===== config.mk =====
export PLATFORM = ihp-sg13g2
export DESIGN_NAME = pb_debouncer
export DESIGN_NICKNAME = d
export VERILOG_FILES = /design/src/rtl/pb_debounce_pkg.sv /design/src/rtl/sync_2ff.sv /design/src/rtl/pb_debouncer.sv
export SDC_FILE = /design/constraint.sdc
export NUM_CORES = 1
export LEC_CHECK = 0
export ABC_AREA = 1
export BUFFER_PORTS_ARGS = -buffer_cell sg13g2_buf_1
export CAP_MARGIN = 20
export CORE_MARGIN = 17
export CORE_UTILIZATION = 45
export DETAILED_ROUTE_END_ITERATION = 8
export PLACE_DENSITY = 0.77
export SYNTH_ARGS = -nofsm -noshare
export SYNTH_HDL_FRONTEND = slang
export SYNTH_SLANG_ARGS = --single-unit

===== constraint.sdc =====
create_clock -name clk -period 1 [get_ports clk]
set_input_delay 0.05 -clock clk [delete_from_list [all_inputs] [get_ports clk]]
set_output_delay 0.05 -clock clk [all_outputs]
set_load 0.02 [all_outputs]

===== src/rtl/pb_debounce_pkg.sv =====
// Shared types and constants for the push-button debouncer.
// Provides the FSM state type and the default/simulation qualification lengths.
package pb_debounce_pkg;

   typedef enum logic [1:0] {
      IDLE_LOW  = 2'd0,
      WAIT_HIGH = 2'd1,
      IDLE_HIGH = 2'd2,
      WAIT_LOW  = 2'd3
   } db_state_t;

   localparam int DEBOUNCE_CYCLES_DEFAULT = 500000;
   localparam int DEBOUNCE_CYCLES_SIM     = 4;

   // Timer width that never collapses to zero bits.
   function automatic int db_cnt_w(input int cycles);
      return (cycles > 1) ? $clog2(cycles) : 1;
   endfunction

endpackage


===== src/rtl/sync_2ff.sv =====
// Single-bit two-flop synchronizer for inputs asynchronous to clk.
// Ports: clk, reset (async, active-high, clears to 0), d_in (async), d_out (synchronized).
module sync_2ff (
   input  logic clk,
   input  logic reset,
   input  logic d_in,
   output logic d_out
);

   logic s1_q;
   logic s1_d;
   logic s2_q;
   logic s2_d;

   always_comb begin
      s1_d = d_in;
      s2_d = s1_q;
   end

   always_ff @(posedge clk or posedge reset) begin
      if (reset) begin
         s1_q <= 1'b0;
         s2_q <= 1'b0;
      end else begin
         s1_q <= s1_d;
         s2_q <= s2_d;
      end
   end

   assign d_out = s2_q;

endmodule


===== src/rtl/pb_debouncer.sv =====
// Push-button debouncer: synchronizer, qualification timer and 4-state FSM.
// Ports: clk, reset (async, active-high), btn_in (raw, async, bouncing),
//        btn_level (debounced level), btn_pulse / btn_release_pulse (1-cycle strobes).
module pb_debouncer
   import pb_debounce_pkg::*;
#(
   parameter int DEBOUNCE_CYCLES = DEBOUNCE_CYCLES_DEFAULT,
   parameter int CNT_W           = db_cnt_w(DEBOUNCE_CYCLES)
) (
   input  logic clk,
   input  logic reset,
   input  logic btn_in,
   output logic btn_level,
   output logic btn_pulse,
   output logic btn_release_pulse
);

   localparam logic [CNT_W-1:0] TMR_LAST = CNT_W'(DEBOUNCE_CYCLES - 1);
   localparam logic [CNT_W-1:0] TMR_ZERO = '0;
   localparam logic [CNT_W-1:0] TMR_ONE  = CNT_W'(1);

   logic      btn_s2;
   db_state_t state_q;
   db_state_t state_d;
   logic [CNT_W-1:0] timer_q;
   logic [CNT_W-1:0] timer_d;
   logic      level_q;
   logic      level_d;
   logic      pulse_q;
   logic      pulse_d;
   logic      rel_q;
   logic      rel_d;

   sync_2ff u_sync (
      .clk   (clk),
      .reset (reset),
      .d_in  (btn_in),
      .d_out (btn_s2)
   );

   always_ff @(posedge clk or posedge reset) begin
      if (reset) begin
         state_q <= IDLE_LOW;
         timer_q <= TMR_ZERO;
         level_q <= 1'b0;
         pulse_q <= 1'b0;
         rel_q   <= 1'b0;
      end else begin
         state_q <= state_d;
         timer_q <= timer_d;
         level_q <= level_d;
         pulse_q <= pulse_d;
         rel_q   <= rel_d;
      end
   end

   // Strobes default low so they last exactly one cycle.
   always_comb begin
      state_d = state_q;
      timer_d = timer_q;
      level_d = level_q;
      pulse_d = 1'b0;
      rel_d   = 1'b0;
      case (state_q)
         IDLE_LOW: begin
            if (btn_s2) begin
               state_d = WAIT_HIGH;
               timer_d = TMR_ZERO;
            end
         end
         WAIT_HIGH: begin
            if (!btn_s2) begin
               state_d = IDLE_LOW;
               timer_d = TMR_ZERO;
            end else if (timer_q == TMR_LAST) begin
               state_d = IDLE_HIGH;
               timer_d = TMR_ZERO;
               level_d = 1'b1;
               pulse_d = 1'b1;
            end else begin
               timer_d = timer_q + TMR_ONE;
            end
         end
         IDLE_HIGH: begin
            if (!btn_s2) begin
               state_d = WAIT_LOW;
               timer_d = TMR_ZERO;
            end
         end
         WAIT_LOW: begin
            if (btn_s2) begin
               state_d = IDLE_HIGH;
               timer_d = TMR_ZERO;
            end else if (timer_q == TMR_LAST) begin
               state_d = IDLE_LOW;
               timer_d = TMR_ZERO;
               level_d = 1'b0;
               rel_d   = 1'b1;
            end else begin
               timer_d = timer_q + TMR_ONE;
            end
         end
         default: begin
            state_d = IDLE_LOW;
            timer_d = TMR_ZERO;
            level_d = 1'b0;
         end
      endcase
   end

   assign btn_level         = level_q;
   assign btn_pulse         = pulse_q;
   assign btn_release_pulse = rel_q;

endmodule

==> results, run 1 <==
- The distinct cell type count after synthesis is 19.
- Clock-pin slew was measured on the worst setup and hold paths at 50 ps.
- The portion of the clock cycle consumed by the worst path in the final layout is 1.06.
- The top cell types in the final layout, fill and taps aside, are 37 x sg13g2_buf_1, 24 x sg13g2_nand2_1, 20 x sg13g2_inv_1, 15 x sg13g2_nand2_2, 15 x sg13g2_dfrbpq_1.
- For this run, global-route usage on Metal4 was measured as 0.
- The area share of the leading cell type in the synthesized netlist is 0.543.
- The global-route usage over all layers is 0.0553.
- The classification of the worst-slack hold path is reg -> reg.
- Counting tap cells, the placed design contains a total of about 190 instances.
- The share of the Yosys chip area taken by registers is 0.543.
- The signed area change from the synthesized netlist to the final layout is 25.0%.
- The number of global-route vias before repair is ~1200.
- The minimum setup slack in the final design is -63.4 ps.
- The flow inserted 0 tap cells.
- The relative contribution of the clock network to total power is 0.152.
- The worst-case headroom to the max-slew limit is 0.913.
- The multi-input combinational cells in the finished layout cover a total of between 900 and 1000 µm².
- Ranked by total cell area, the synthesized netlist is headed by sg13g2_dfrbpq_1 54%, sg13g2_nand2_1 9.0%, sg13g2_inv_1 6.3%.
- The layout filler cell count is 258.
- Leaving out fill and tap cells, the most frequent cell in the layout is sg13g2_buf_1.
- The area enclosed by the die boundary is about 11000 µm².
- The checks that failed: negative setup slack.
- The data required time at the worst endpoint is ~1100 ps.
- The final standard cell count with taps included and fillers excluded is approximately 210.
- The clock drives 26 sinks.
- In this run the cell area of the synthesized design comes to 2350 µm².
- The Yosys warning count is 1.
- Setup violations remaining at the end of the flow were counted as 12.
- Setup repair after global routing could not meet its margin everywhere.
- The number of antenna diodes in the final layout is 0.
- The critical path goes through inv_2, nand4_1, nor3_1, nand3_1, nand2b_1, nand2_1, nand2b_1.
- The worst flop-to-flop path endpoint is btn_level$_DFFE_PP0P_.
- Measured along the x axis, the die boundary spans roughly 110 µm.
- At the end of routability-driven placement, the weighted congestion stood at between 0.4 and 0.5.
- The count of antenna-violating nets left after detailed routing is 0.
- The clock skew is about 1.7 ps.
- The number of nets in the synthesized netlist is 160.
- The initial utilization of the core area, before any placement, comes to 0.482.
- The most frequent cell on the critical path is sg13g2_nand2b_1.
- The cell chosen for the clock root is sg13g2_buf_4.
- Synthesis inferred 26 register bits.
- The slowest stage of the critical path is the sg13g2_dfrbpq_2 cell.
- The region available for standard cell placement spans between 4000 and 5000 µm².
- The sequential cells in the finished layout cover a total of roughly 1300 µm².
- OpenSTA, run right after detailed placement, puts the worst setup slack at -72.1 ps.
- The switching share of power is 0.263.
- The worst register-to-register path has a setup slack of -60 ps.
- The number of cells traversed by the worst register-to-register path is 7.
- The floorplan has 18 rows.
- The delay of the slowest cell on the worst path is roughly 190 ps.
- In this run the count of I/O pins placed on the die edge is 6.
- The first TritonRoute pass finished after 4 iterations.
- The final hold violation count is 0.
- The transition time of the tightest slew-check pin is about 220 ps.
- The half-perimeter wire length after placement is just under 3000 µm.
- After the first detailed-routing iteration, the DRC count stood at 67.
- The sequential fraction of design power is 0.568.
- The number of max-fanout violations in the final report came to 0.
- Counting every instance in the synthesized netlist gives about 160.
- The run finished, with violations left.
- The level count of the clock H-tree is 2.
- STA classifies the critical path startpoint as a register.
- For this run, design rule violations remaining after detail routing come to 0.
- In this run the vertical extent of the chip is around 110 µm.
- The cell type with the highest aggregate area in the netlist is sg13g2_dfrbpq_1.
- The global routing Metal2 resource utilization is 0.149.
- The most heavily used metal layer in global routing is Metal2.
- The final route contains 1191 vias.
- For the worst setup path, the data arrival time is between 1000 and 1500 ps.
- The critical path class is reg -> reg.
- The largest net degree at the start of global routing is 9.
- The clock latency at the later pin of the worst-skew pair is approximately 190 ps.
- The TritonCTS clock tree is built.
- The Metal3 global-route usage is 0.0804.
- The routed length per placed instance is 21.5 µm.
- The startpoint identified for the worst hold timing path is u_sync.s1_q$_DFF_PP0_.
- The first-pass GRT wire length is just under 7000 µm.
- During placement, the flow inserted port buffers numbering 5.
- Derived from the worst setup path, the maximum achievable clock frequency is approximately 0.94 GHz.
- The final period demand of the worst path is approximately 1100 ps.
- The static power due to leakage is approximately 140 nW.
- The final max-slew violation count was 0.
- The net count of the finished layout is about 210.
- The routed wire length is 4500 µm.
- VDD sags by at most 4450 µV.
- The worst register-to-register path begins at timer_q[10]$_DFFE_PP0P_.
- The number of maximum-capacitance violations is 0.
- The power per cell area is around 940 nW/µm².
- The endpoint with the worst hold slack is u_sync.d_out$_DFF_PP0_.
- The worst hold path stage count is 0.
- The internal power of the cells totals approximately 2.0 mW.
- The maximum fanout along the worst path is 3.
- Counting the buffers created by CTS gives 5.
- Summed over all nets, the switching power comes to around 730 µW.
- Of the cells placed in the final design, the portion with a size suffix greater than 1 is 0.321.
- Of the total power, combinational logic draws 0.280.
- Using the TritonRoute via totals, the vias-per-cell ratio works out to ~5.7.
- The longest clock path from root to sink contains 2 buffers.
- The nature of the critical path endpoint is a register.
- The initial antenna violation count is 0.
- In this run the mean area of a mapped cell was approximately 15 µm².
- Global routing finished with a remaining overflow of 0.
-- worst max-delay path, delay by kind of cell (launching register included) --
| kind | cells | cell delay (ps) |
|---|---|---|
| buf+inv | 1 | 50 |
| flops | 1 | 190 |
| simple gates | 6 | 710 |
-- worst max path at each step --
stage	end	cells after the start	slack (ps)	start
floorplan	timer_q[18]$_DFFE_PP0P_	9	20	timer_q[8]$_DFFE_PP0P_
global placement	timer_q[11]$_DFFE_PP0P_	9	6	timer_q[2]$_DFFE_PP0P_
detailed placement	state_q[1]$_DFFE_PP0P_	9	-70	timer_q[0]$_DFFE_PP0P_
CTS	state_q[1]$_DFFE_PP0P_	8	-5	timer_q[5]$_DFFE_PP0P_
global route	btn_level$_DFFE_PP0P_	7	-120	timer_q[10]$_DFFE_PP0P_
finish	btn_level$_DFFE_PP0P_	7	-60	timer_q[10]$_DFFE_PP0P_
-- registers in the layout, summed over array words and instances (netlist names) --
register / count
btn_pulse: 1
u_sync.d_out: 1
state_q: 2
timer_q: 19
btn_level: 1
btn_release_pulse: 1
u_sync.s1_q: 1
-- through the flow --
stage | total power, mW | util | TNS, ps | hold WS, ps | area (µm²)
2_1_floorplan | 1.90 | - | 0 | 82.2 | 2350
3_3_place_gp | 2.11 | 0.529 | 0 | 133 | 2580
3_5_place_dp | 2.14 | 0.529 | -142 | 138 | 2580
4_1_cts | 2.60 | 0.576 | -11.8 | 204 | 2800
5_1_grt | 2.89 | 0.603 | -1710 | 208 | 2930
6_report | 2.76 | 0.603 | -309 | 203 | 2930
-- timing repair --
action	in CTS	in global routing
setup buffers	11	3
endpoints found under the setup margin	11	22
gates resized for setup	18	24
hold buffers	1	0
pin swaps	10	8
hold endpoints to repair	1	0
-- metal layers --
metal	share of wire	wire (µm)
Metal2	0.59	2670
Metal5	0	0
Metal4	0.031	140
Metal3	0.37	1690
-- cell families after synthesis --
family | Yosys count | synth area share
compound gates | 21 | 0.0835
buf+inv | 30 | 0.0719
xor+xnor | 2 | 0.0124
flops | 26 | 0.543
simple gates | 78 | 0.289
-- cells in the mapped netlist (all sizes together) --
cell type  instances
nand2             39
inv               30
dfrbpq            26
nor2              17
a21oi             16
nand3              6
nor3               5
nor2b              4
o21ai              4
nand2b             2
nand4              2
nor4               2
xnor2              2
a221oi             1
and3               1
-- area by class of cell --
class,count,share of cell area
repair buffers,45,0.131
clock inverters,2,0.00371
inverters,30,0.0656
multi-input cells,101,0.334
clock buffers,5,0.0248
flip-flops and latches,26,0.441
-- power by group through the flow --
stage | Clock (mW) | Sequential [mW] | Combinational, mW
4_1_cts | 0.430 | 1.56 | 0.608
3_5_place_dp | 0 | 1.58 | 0.564
2_1_floorplan | 0 | 1.57 | 0.332
6_report | 0.419 | 1.57 | 0.775
3_3_place_gp | 0 | 1.57 | 0.539
5_1_grt | 0.467 | 1.57 | 0.846
Note: power is estimated with default switching activity, not from simulation.
==> run 2: changes to the inputs <==
- GPL_ROUTABILITY_DRIVEN: unset -> 1
- GPL_TIMING_DRIVEN: unset -> 0
- REMOVE_ABC_BUFFERS: unset -> 1
==> results, run 2 (synthesis results as in run 1) <==
- The number of flip-flops under the largest register name was 19 (unchanged).
- The static power due to leakage is 144 nW (was 136 nW).
- The routed wire length is 4080 µm (was 4500 µm).
- The area enclosed by the die boundary is 11300 µm² (unchanged).
- The largest voltage drop on the vdd net is 4770 µV (was 4450 µV).
- The first-pass iteration count of the detailed router was 4 (unchanged).
- The clock edge transition at the registers on the reported setup and hold paths was 50 ps (about the same).
- The number of placement rows is 18 (unchanged).
- The number of global-route vias before repair came to 1067 (was 1168).
- The clock net sink count is 26 (unchanged).
- The critical path class is reg -> reg (unchanged).
- The initial antenna violation count is 0 (unchanged).
- The number of well taps is 0 (unchanged).
- The total power is 2.60 mW (was 2.76 mW).
- The final standard cell count with taps included and fillers excluded is 197 (was 209).
- The transition time of the tightest slew-check pin is 243 ps (was 217 ps).
- The number of violations reported at the end of detailed-routing iteration 0 was 124 (was 67).
- The post-layout utilization of the core is 0.571 (was 0.603).
- The net count reported at finish is 200 (was 212).
- The number of top-level pins was 6 (unchanged).
- The data arrival time of the worst path came to 1180 ps (was 1150 ps).
- The signed area change from the synthesized netlist to the final layout is 18.5% (was 25.0%).
- The number of maximum-capacitance violations was 0 (unchanged).
- The level count of the clock H-tree is 2 (unchanged).
- The largest register by flop count is timer_q (unchanged).
- The TritonCTS clock tree was built (unchanged).
- The final max-slew violation count is 0 (unchanged).
- The largest net degree at the start of global routing is 9 (unchanged).
- The horizontal die dimension came to 106 µm (unchanged).
- The power per cell area is 935 nW/µm² (was 942 nW/µm²).
- The data required time at the worst endpoint came to 1080 ps (about the same).
- The Metal2 wire length is 2190 µm (was 2670 µm).
- The final routed DRC violation total is 0 (unchanged).
- The half-perimeter wire length after placement was 2700 µm (was 2980 µm).
- The worst-case headroom to the max-slew limit is 0.903 (was 0.913).
- The overall die height is 106 µm (unchanged).
- The final period demand of the worst path is 1100 ps (was 1060 ps).
- The setup slack of the most critical reg-to-reg path came to -100 ps (was -60 ps).
- The count of antenna-violating nets left after detailed routing was 0 (unchanged).
- The share of cells above drive strength 1 is 0.269 (was 0.321).
- The clock skew was 3.46 ps (was 1.73 ps).
- The layout filler cell count is 263 (was 258).
- The antenna diode instance count is 0 (unchanged).
- The maximum fanout along the worst path is 4 (was 3).
- The clock buffer count from CTS is 5 (unchanged).
- The number of buffers on the longest clock path was 2 (unchanged).
- The remaining global-route overflow is 0 (unchanged).
- The number of max-fanout violations in the final report came to 0 (unchanged).
- The Metal4 wire length is 369 µm (was 140 µm).
- The classification of the worst-slack hold path was reg -> reg (unchanged).
- RSZ-0062 raised after global routing: true (unchanged).
- The number of failing setup endpoints in the final timing report is 10 (was 12).
- Status: finished with violations (unchanged).
- The initial cell density of the core was 0.482 (unchanged).
- The cell total after placement was 167 (was 187).
- The first-pass GRT wire length came to 6130 µm (was 6780 µm).
- The routed length per placed instance is 20.7 µm (was 21.5 µm).
- The floorplan core area is 4870 µm² (unchanged).
- The maximum achievable frequency was 0.911 GHz (was 0.940 GHz).
- The cell chosen for the clock root is sg13g2_buf_4 (unchanged).
- The minimum setup slack in the final design came to -97.9 ps (was -63.4 ps).
- The number of vias after detailed routing was 1189 (was 1191).
- The quantity of I/O buffers inserted on ports is 5 (unchanged).
- The global-route usage over all layers is 0.0503 (was 0.0553).
- Violated checks: negative setup slack (unchanged).
- Largest registers: timer_q: 19 flops, state_q: 2 flops (unchanged).
- The total negative slack for setup checks is -532 ps (was -309 ps).
- The wire length on Metal3 came to 1520 µm (was 1690 µm).
- Top library cells by usage in the layout, fill and taps aside: 29 x sg13g2_buf_1, 25 x sg13g2_inv_1, 25 x sg13g2_nand2_1, 16 x sg13g2_dfrbpq_1, 15 x sg13g2_a21oi_1 (was 37 x sg13g2_buf_1, 24 x sg13g2_nand2_1, 20 x sg13g2_inv_1, 15 x sg13g2_nand2_2, 15 x sg13g2_dfrbpq_1).
- The uppermost metal layer occupied by signal nets is Metal4 (unchanged).
- The clock latency at the later pin of the worst-skew pair was 200 ps (was 190 ps).
- The portion of the clock cycle consumed by the worst path in the final layout is 1.10 (was 1.06).
- The final hold violation count is 0 (unchanged).
- The kind of start point of the critical path is a register (unchanged).
- The nature of the critical path endpoint was a register (unchanged).
- The final weighted congestion in routability-driven placement came to 0.436 (unchanged).
- The most common cell after layout, fill and taps aside is sg13g2_buf_1 (unchanged).
- The via count normalized by instance count was 6.04 (was 5.70).
## run 2: timing repair
action,4_1_cts,5_1_grt
hold buffers,1,0
setup endpoints to repair,16,21
hold endpoints to repair,1,0
setup buffers,9,13
pin swaps,9,10
gates resized for setup,11,18
## run 2: critical path, stage by stage (launching register included)
cell and delay, ps:
sg13g2_dfrbpq_2 210, sg13g2_nand2_2 50, sg13g2_nor2_1 70, sg13g2_nand2_2 70, sg13g2_nor2_2 90, sg13g2_nand3_1 150
sg13g2_nor2b_2 130, sg13g2_nand2_2 80, sg13g2_nand2_2 40, sg13g2_nor2b_2 90
## run 2: where the power goes
group | total [mW] | internal, mW | switching [mW]
sequential | 1.57 | 1.53 | 0.0422
clock | 0.411 | 0.191 | 0.220
combinational | 0.618 | 0.221 | 0.397
total | 2.60 | 1.94 | 0.659
## run 2: path summary, 6_finish.rpt
| kind | start | endpoint | cells past startpoint |
|---|---|---|---|
| max | timer_q[8]$_DFFE_PP0P_ | timer_q[18]$_DFFE_PP0P_ | 9 |
| min reg2reg | u_sync.s1_q$_DFF_PP0_ | u_sync.d_out$_DFF_PP0_ | 0 |
| max in group asynchronous | reset | timer_q[18]$_DFFE_PP0P_ | 4 |
| min in group asynchronous | reset | timer_q[12]$_DFFE_PP0P_ | 4 |
| max reg2reg | timer_q[8]$_DFFE_PP0P_ | timer_q[18]$_DFFE_PP0P_ | 9 |
| min | u_sync.s1_q$_DFF_PP0_ | u_sync.d_out$_DFF_PP0_ | 0 |
## run 2: final cells by class
cell class                      count  area [µm²]  area share
Sequential cell                    26        1290       0.465
Multi-Input combinational cell    101         956       0.344
Timing Repair Buffer               33         269      0.0966
Inverter                           30         180      0.0646
Clock buffer                        5        72.6      0.0261
Clock inverter                      2        10.9     0.00392
## run 2: metal layers
layer | up-vias | track usage
Metal4 | 0 | 0
Metal3 | 64 | 0.0679
Metal5 | - | 0
Metal1 | 596 | -
Metal2 | 529 | 0.142
## run 2: stage by stage
stage | setup slack, ps | area (µm²) | hold slack, ps
2_1_floorplan | 15.1 | 2350 | 82.2
3_3_place_gp | -106 | 2380 | 135
3_5_place_dp | -126 | 2420 | 134
4_1_cts | -74.8 | 2610 | 217
5_1_grt | -219 | 2780 | 216
6_report | -97.9 | 2780 | 217
==> run 3: changes to the inputs <==
- ABC_AREA: 1 -> unset
==> results, run 3 <==
- The global-route usage over all layers came to 0.0635 (was 0.0503).
- The number of violations reported at the end of detailed-routing iteration 0 is 143 (was 124).
- The number of failing setup endpoints in the final timing report is 21 (was 10).
- The final weighted congestion in routability-driven placement was 0.436 (unchanged).
- The clock skew was 6.06 ps (was 3.46 ps).
- The number of cells produced by synthesis came to 142 (was 157).
- The cell type group with the largest total delay on the critical path is simple AND/OR/NAND/NOR gates (unchanged).
- The antenna diode instance count is 0 (unchanged).
- The clock buffer count from CTS came to 5 (unchanged).
- The routed length per placed instance was 23.6 µm (was 20.7 µm).
- The distinct cell type count after synthesis is 25 (was 19).
- The relative contribution of the clock network to total power came to 0.210 (was 0.158).
- Top post-synthesis cells by area: sg13g2_dfrbpq_1 54%, sg13g2_nand4_1 5.1%, sg13g2_nor2_1 4.9% (was sg13g2_dfrbpq_1 54%, sg13g2_nand2_1 9.0%, sg13g2_inv_1 6.3%).
- The sequential area share after synthesis was 0.538 (was 0.543).
- The multiplexer area fraction after synthesis is 0.00766 (was 0).
- The level count of the clock H-tree is 2 (unchanged).
- The largest voltage drop on the vdd net is 8130 µV (was 4770 µV).
- The summed instance area of the synthesized netlist was 2370 µm² (was 2350 µm²).
- The number of buffers on the longest clock path came to 2 (unchanged).
- The net count reported at finish is 209 (was 200).
- The final period demand of the worst path was 1140 ps (was 1100 ps).
- The power per cell area is 618 nW/µm² (was 935 nW/µm²).
- The Yosys warning count is 1 (unchanged).
- The half-perimeter wire length after placement is 2770 µm (was 2700 µm).
- The floorplan core area came to 4900 µm² (was 4870 µm²).
- The critical path class was reg -> reg (unchanged).
- The share of cells above drive strength 1 was 0.277 (was 0.269).
- The area fraction in compound gates after synthesis was 0.0842 (was 0.0835).
- The maximum achievable frequency is 0.874 GHz (was 0.911 GHz).
- The number of max-fanout violations in the final report was 0 (unchanged).
- Largest registers: timer_q: 19 flops, state_q: 2 flops (unchanged).
- The final max-slew violation count is 0 (unchanged).
- The first-pass GRT wire length came to 7940 µm (was 6130 µm).
- The area enclosed by the die boundary is 11300 µm² (about the same).
- The delay of the slowest cell on the worst path is 210 ps (about the same).
- The number of well taps is 0 (unchanged).
- The predominant post-synthesis flop cell is sg13g2_dfrbpq_1 (unchanged).
- The most common cell after layout, fill and taps aside is sg13g2_buf_1 (unchanged).
- The overall die height was 107 µm (was 106 µm).
- The quantity of I/O buffers inserted on ports is 5 (unchanged).
- List of cells traversed by the critical path: nand4_1, buf_4, buf_1, nor4_2, buf_1, nand4_1, nand2_1 (was nand2_2, nor2_1, nand2_2, nor2_2, nand3_1, nor2b_2, nand2_2, nand2_2, nor2b_2).
- The largest register by flop count is timer_q (unchanged).
- The signed area change from the synthesized netlist to the final layout was 31.5% (was 18.5%).
- The clock net sink count is 26 (unchanged).
- The worst hold slack across all endpoints was 198 ps (was 217 ps).
- The Metal4 wire length is 567 µm (was 369 µm).
- The number of synthesized register bits is 26 (unchanged).
- The Metal2 wire length is 2420 µm (was 2190 µm).
- The switching share of power was 0.145 (was 0.253).
- The number of maximum-capacitance violations is 0 (unchanged).
- The number of top-level pins is 6 (unchanged).
- The minimum setup slack in the final design is -145 ps (was -97.9 ps).
- RSZ-0062 raised after global routing: true (unchanged).
- The transition time of the tightest slew-check pin is 249 ps (was 243 ps).
- The cell chosen for the clock root is sg13g2_buf_4 (unchanged).
- Most frequent cells after synthesis: 26 x sg13g2_dfrbpq_1, 16 x sg13g2_nor2_1, 12 x sg13g2_o21ai_1 (was 29 x sg13g2_nand2_1, 27 x sg13g2_inv_1, 26 x sg13g2_dfrbpq_1).
- The number of global-route vias before repair was 1272 (was 1067).
- The data required time at the worst endpoint is 1080 ps (about the same).
- The internal power was 1.65 mW (was 1.94 mW).
- The clock edge transition at the registers on the reported setup and hold paths is 50 ps (about the same).
- The slowest library cell on the worst path was sg13g2_dfrbpq_2 (unchanged).
- The kind of start point of the critical path is a register (unchanged).
- The worst-case headroom to the max-slew limit came to 0.901 (was 0.903).
- The simple logic cell fraction of the synthesized area came to 0.274 (was 0.289).
- The initial cell density of the core came to 0.483 (was 0.482).
- The maximum fanout along the worst path was 4 (unchanged).
- The share of total power in combinational logic is 0.051 (was 0.238).
- The clock latency at the later pin of the worst-skew pair is 190 ps (was 200 ps).
- The mean post-synth cell area is 16.7 µm² (was 14.9 µm²).
- Top library cells by usage in the layout, fill and taps aside: 45 x sg13g2_buf_1, 16 x sg13g2_dfrbpq_2, 13 x sg13g2_nor2_1, 12 x sg13g2_o21ai_1, 12 x sg13g2_inv_1 (was 29 x sg13g2_buf_1, 25 x sg13g2_inv_1, 25 x sg13g2_nand2_1, 16 x sg13g2_dfrbpq_1, 15 x sg13g2_a21oi_1).
- The classification of the worst-slack hold path is reg -> reg (unchanged).
- The static power due to leakage is 135 nW (was 144 nW).
- The most numerous cell in the Yosys netlist is sg13g2_dfrbpq_1 (was sg13g2_nand2_1).
- The final routed DRC violation total is 0 (unchanged).
- The sequential fraction of design power is 0.738 (was 0.604).
- The remaining global-route overflow was 0 (unchanged).
- Violated checks: negative setup slack (unchanged).
- The number of flip-flops under the largest register name is 19 (unchanged).
- The net switching power came to 279 µW (was 659 µW).
- The via count normalized by instance count is 6.68 (was 6.04).
- The cell type with the highest aggregate area in the netlist is sg13g2_dfrbpq_1 (unchanged).
- The final hold violation count is 0 (unchanged).
- The fraction of synthesized cell area in xor and xnor cells is 0.0674 (was 0.0124).
- The horizontal die dimension is 107 µm (was 106 µm).
- The total power is 1.92 mW (was 2.60 mW).
- The largest net degree at the start of global routing is 9 (unchanged).
- The initial antenna violation count is 0 (unchanged).
- The data arrival time of the worst path is 1220 ps (was 1180 ps).
- The count of antenna-violating nets left after detailed routing is 0 (unchanged).
- The TritonCTS clock tree was built (unchanged).
- The area share of the leading cell type in the synthesized netlist came to 0.538 (was 0.543).
- The first-pass iteration count of the detailed router is 4 (unchanged).
- The nature of the critical path endpoint is a register (unchanged).
- The total buffers and inverters traversed by the critical path is 3 (was 0).
- The routed wire length is 4860 µm (was 4080 µm).
- The dominant combinational cell family by area after synthesis is simple AND/OR/NAND/NOR gates (unchanged).
- The number of vias after detailed routing is 1377 (was 1189).
- The layout filler cell count is 216 (was 263).
- The wire length on Metal3 is 1870 µm (was 1520 µm).
- The number of placement rows came to 18 (unchanged).
- Status: finished with violations (unchanged).
- The portion of the clock cycle consumed by the worst path in the final layout is 1.14 (was 1.10).
-- run 3: changes by cell type after synthesis, sizes merged, moves of 5 or more --
cell	before	now
nand4	2	11
nor4	2	7
inv	30	10
xor2	0	6
nand2	39	11
a21oi	16	5
o21ai	4	12
-- run 3: routing by layer --
layer,global-route usage,vias to the layer above,part of all wire
Metal4,0.0112,0,0.12
Metal5,0,-,0
Metal1,-,649,-
Metal3,0.0828,110,0.38
Metal2,0.173,618,0.50
-- run 3: path summary, 6_finish.rpt --
check	startpoint	end	slack, ps	cells past startpoint
setup / recovery	timer_q[2]$_DFFE_PP0P_	timer_q[12]$_DFFE_PP0P_	-140	7
max in group asynchronous	reset	timer_q[17]$_DFFE_PP0P_	520	4
setup reg to reg	timer_q[2]$_DFFE_PP0P_	timer_q[12]$_DFFE_PP0P_	-140	7
min in group asynchronous	reset	timer_q[5]$_DFFE_PP0P_	350	4
hold reg to reg	u_sync.s1_q$_DFF_PP0_	u_sync.d_out$_DFF_PP0_	200	0
hold / removal	u_sync.s1_q$_DFF_PP0_	u_sync.d_out$_DFF_PP0_	200	0
-- run 3: stage by stage --
step / util / setup TNS [ps] / instances / cell area (µm²) / worst slack, ps
after floorplan: - / -1280 / 140 / 2350 / -153
after global placement: 0.488 / -5320 / 145 / 2390 / -398
after detailed placement: 0.500 / -5550 / 153 / 2450 / -423
after CTS: 0.608 / -455 / 193 / 2980 / -66.8
after global routing: 0.636 / -3830 / 206 / 3110 / -228
final: 0.636 / -1880 / 206 / 3110 / -145
-- run 3: area by class of cell --
class	instances	area, µm²	area share
repair buffers	59	515	0.166
multi-input cells	104	1160	0.372
clock inverters	2	10.9	0.00350
clock buffers	5	72.6	0.0233
flip-flops and latches	26	1300	0.418
inverters	10	54.4	0.0175
-- run 3: kinds of logic after synthesis --
kind of cell,after synthesis
compound gates,21
xor+xnor,11
buf+inv,12
flops,26
mux,1
simple gates,71
-- run 3: power groups by stage --
| stage | clock network [mW] | registers (mW) | logic, mW |
|---|---|---|---|
| floorplan | 0 | 1.44 | 0.0365 |
| global placement | 0 | 1.44 | 0.0475 |
| detailed placement | 0 | 1.44 | 0.0576 |
| CTS | 0.412 | 1.42 | 0.0839 |
| global route | 0.450 | 1.42 | 0.109 |
| finish | 0.405 | 1.42 | 0.0990 |
-- run 3: what timing repair did --
item / 4_1_cts / 5_1_grt
endpoints found under the setup margin: 23 / 24
pin swaps: 23 / 15
cloned: 0 / 0
hold buffers: 1 / 0
resized for setup: 39 / 7
hold endpoints to repair: 1 / 0
setup buffers: 33 / 14
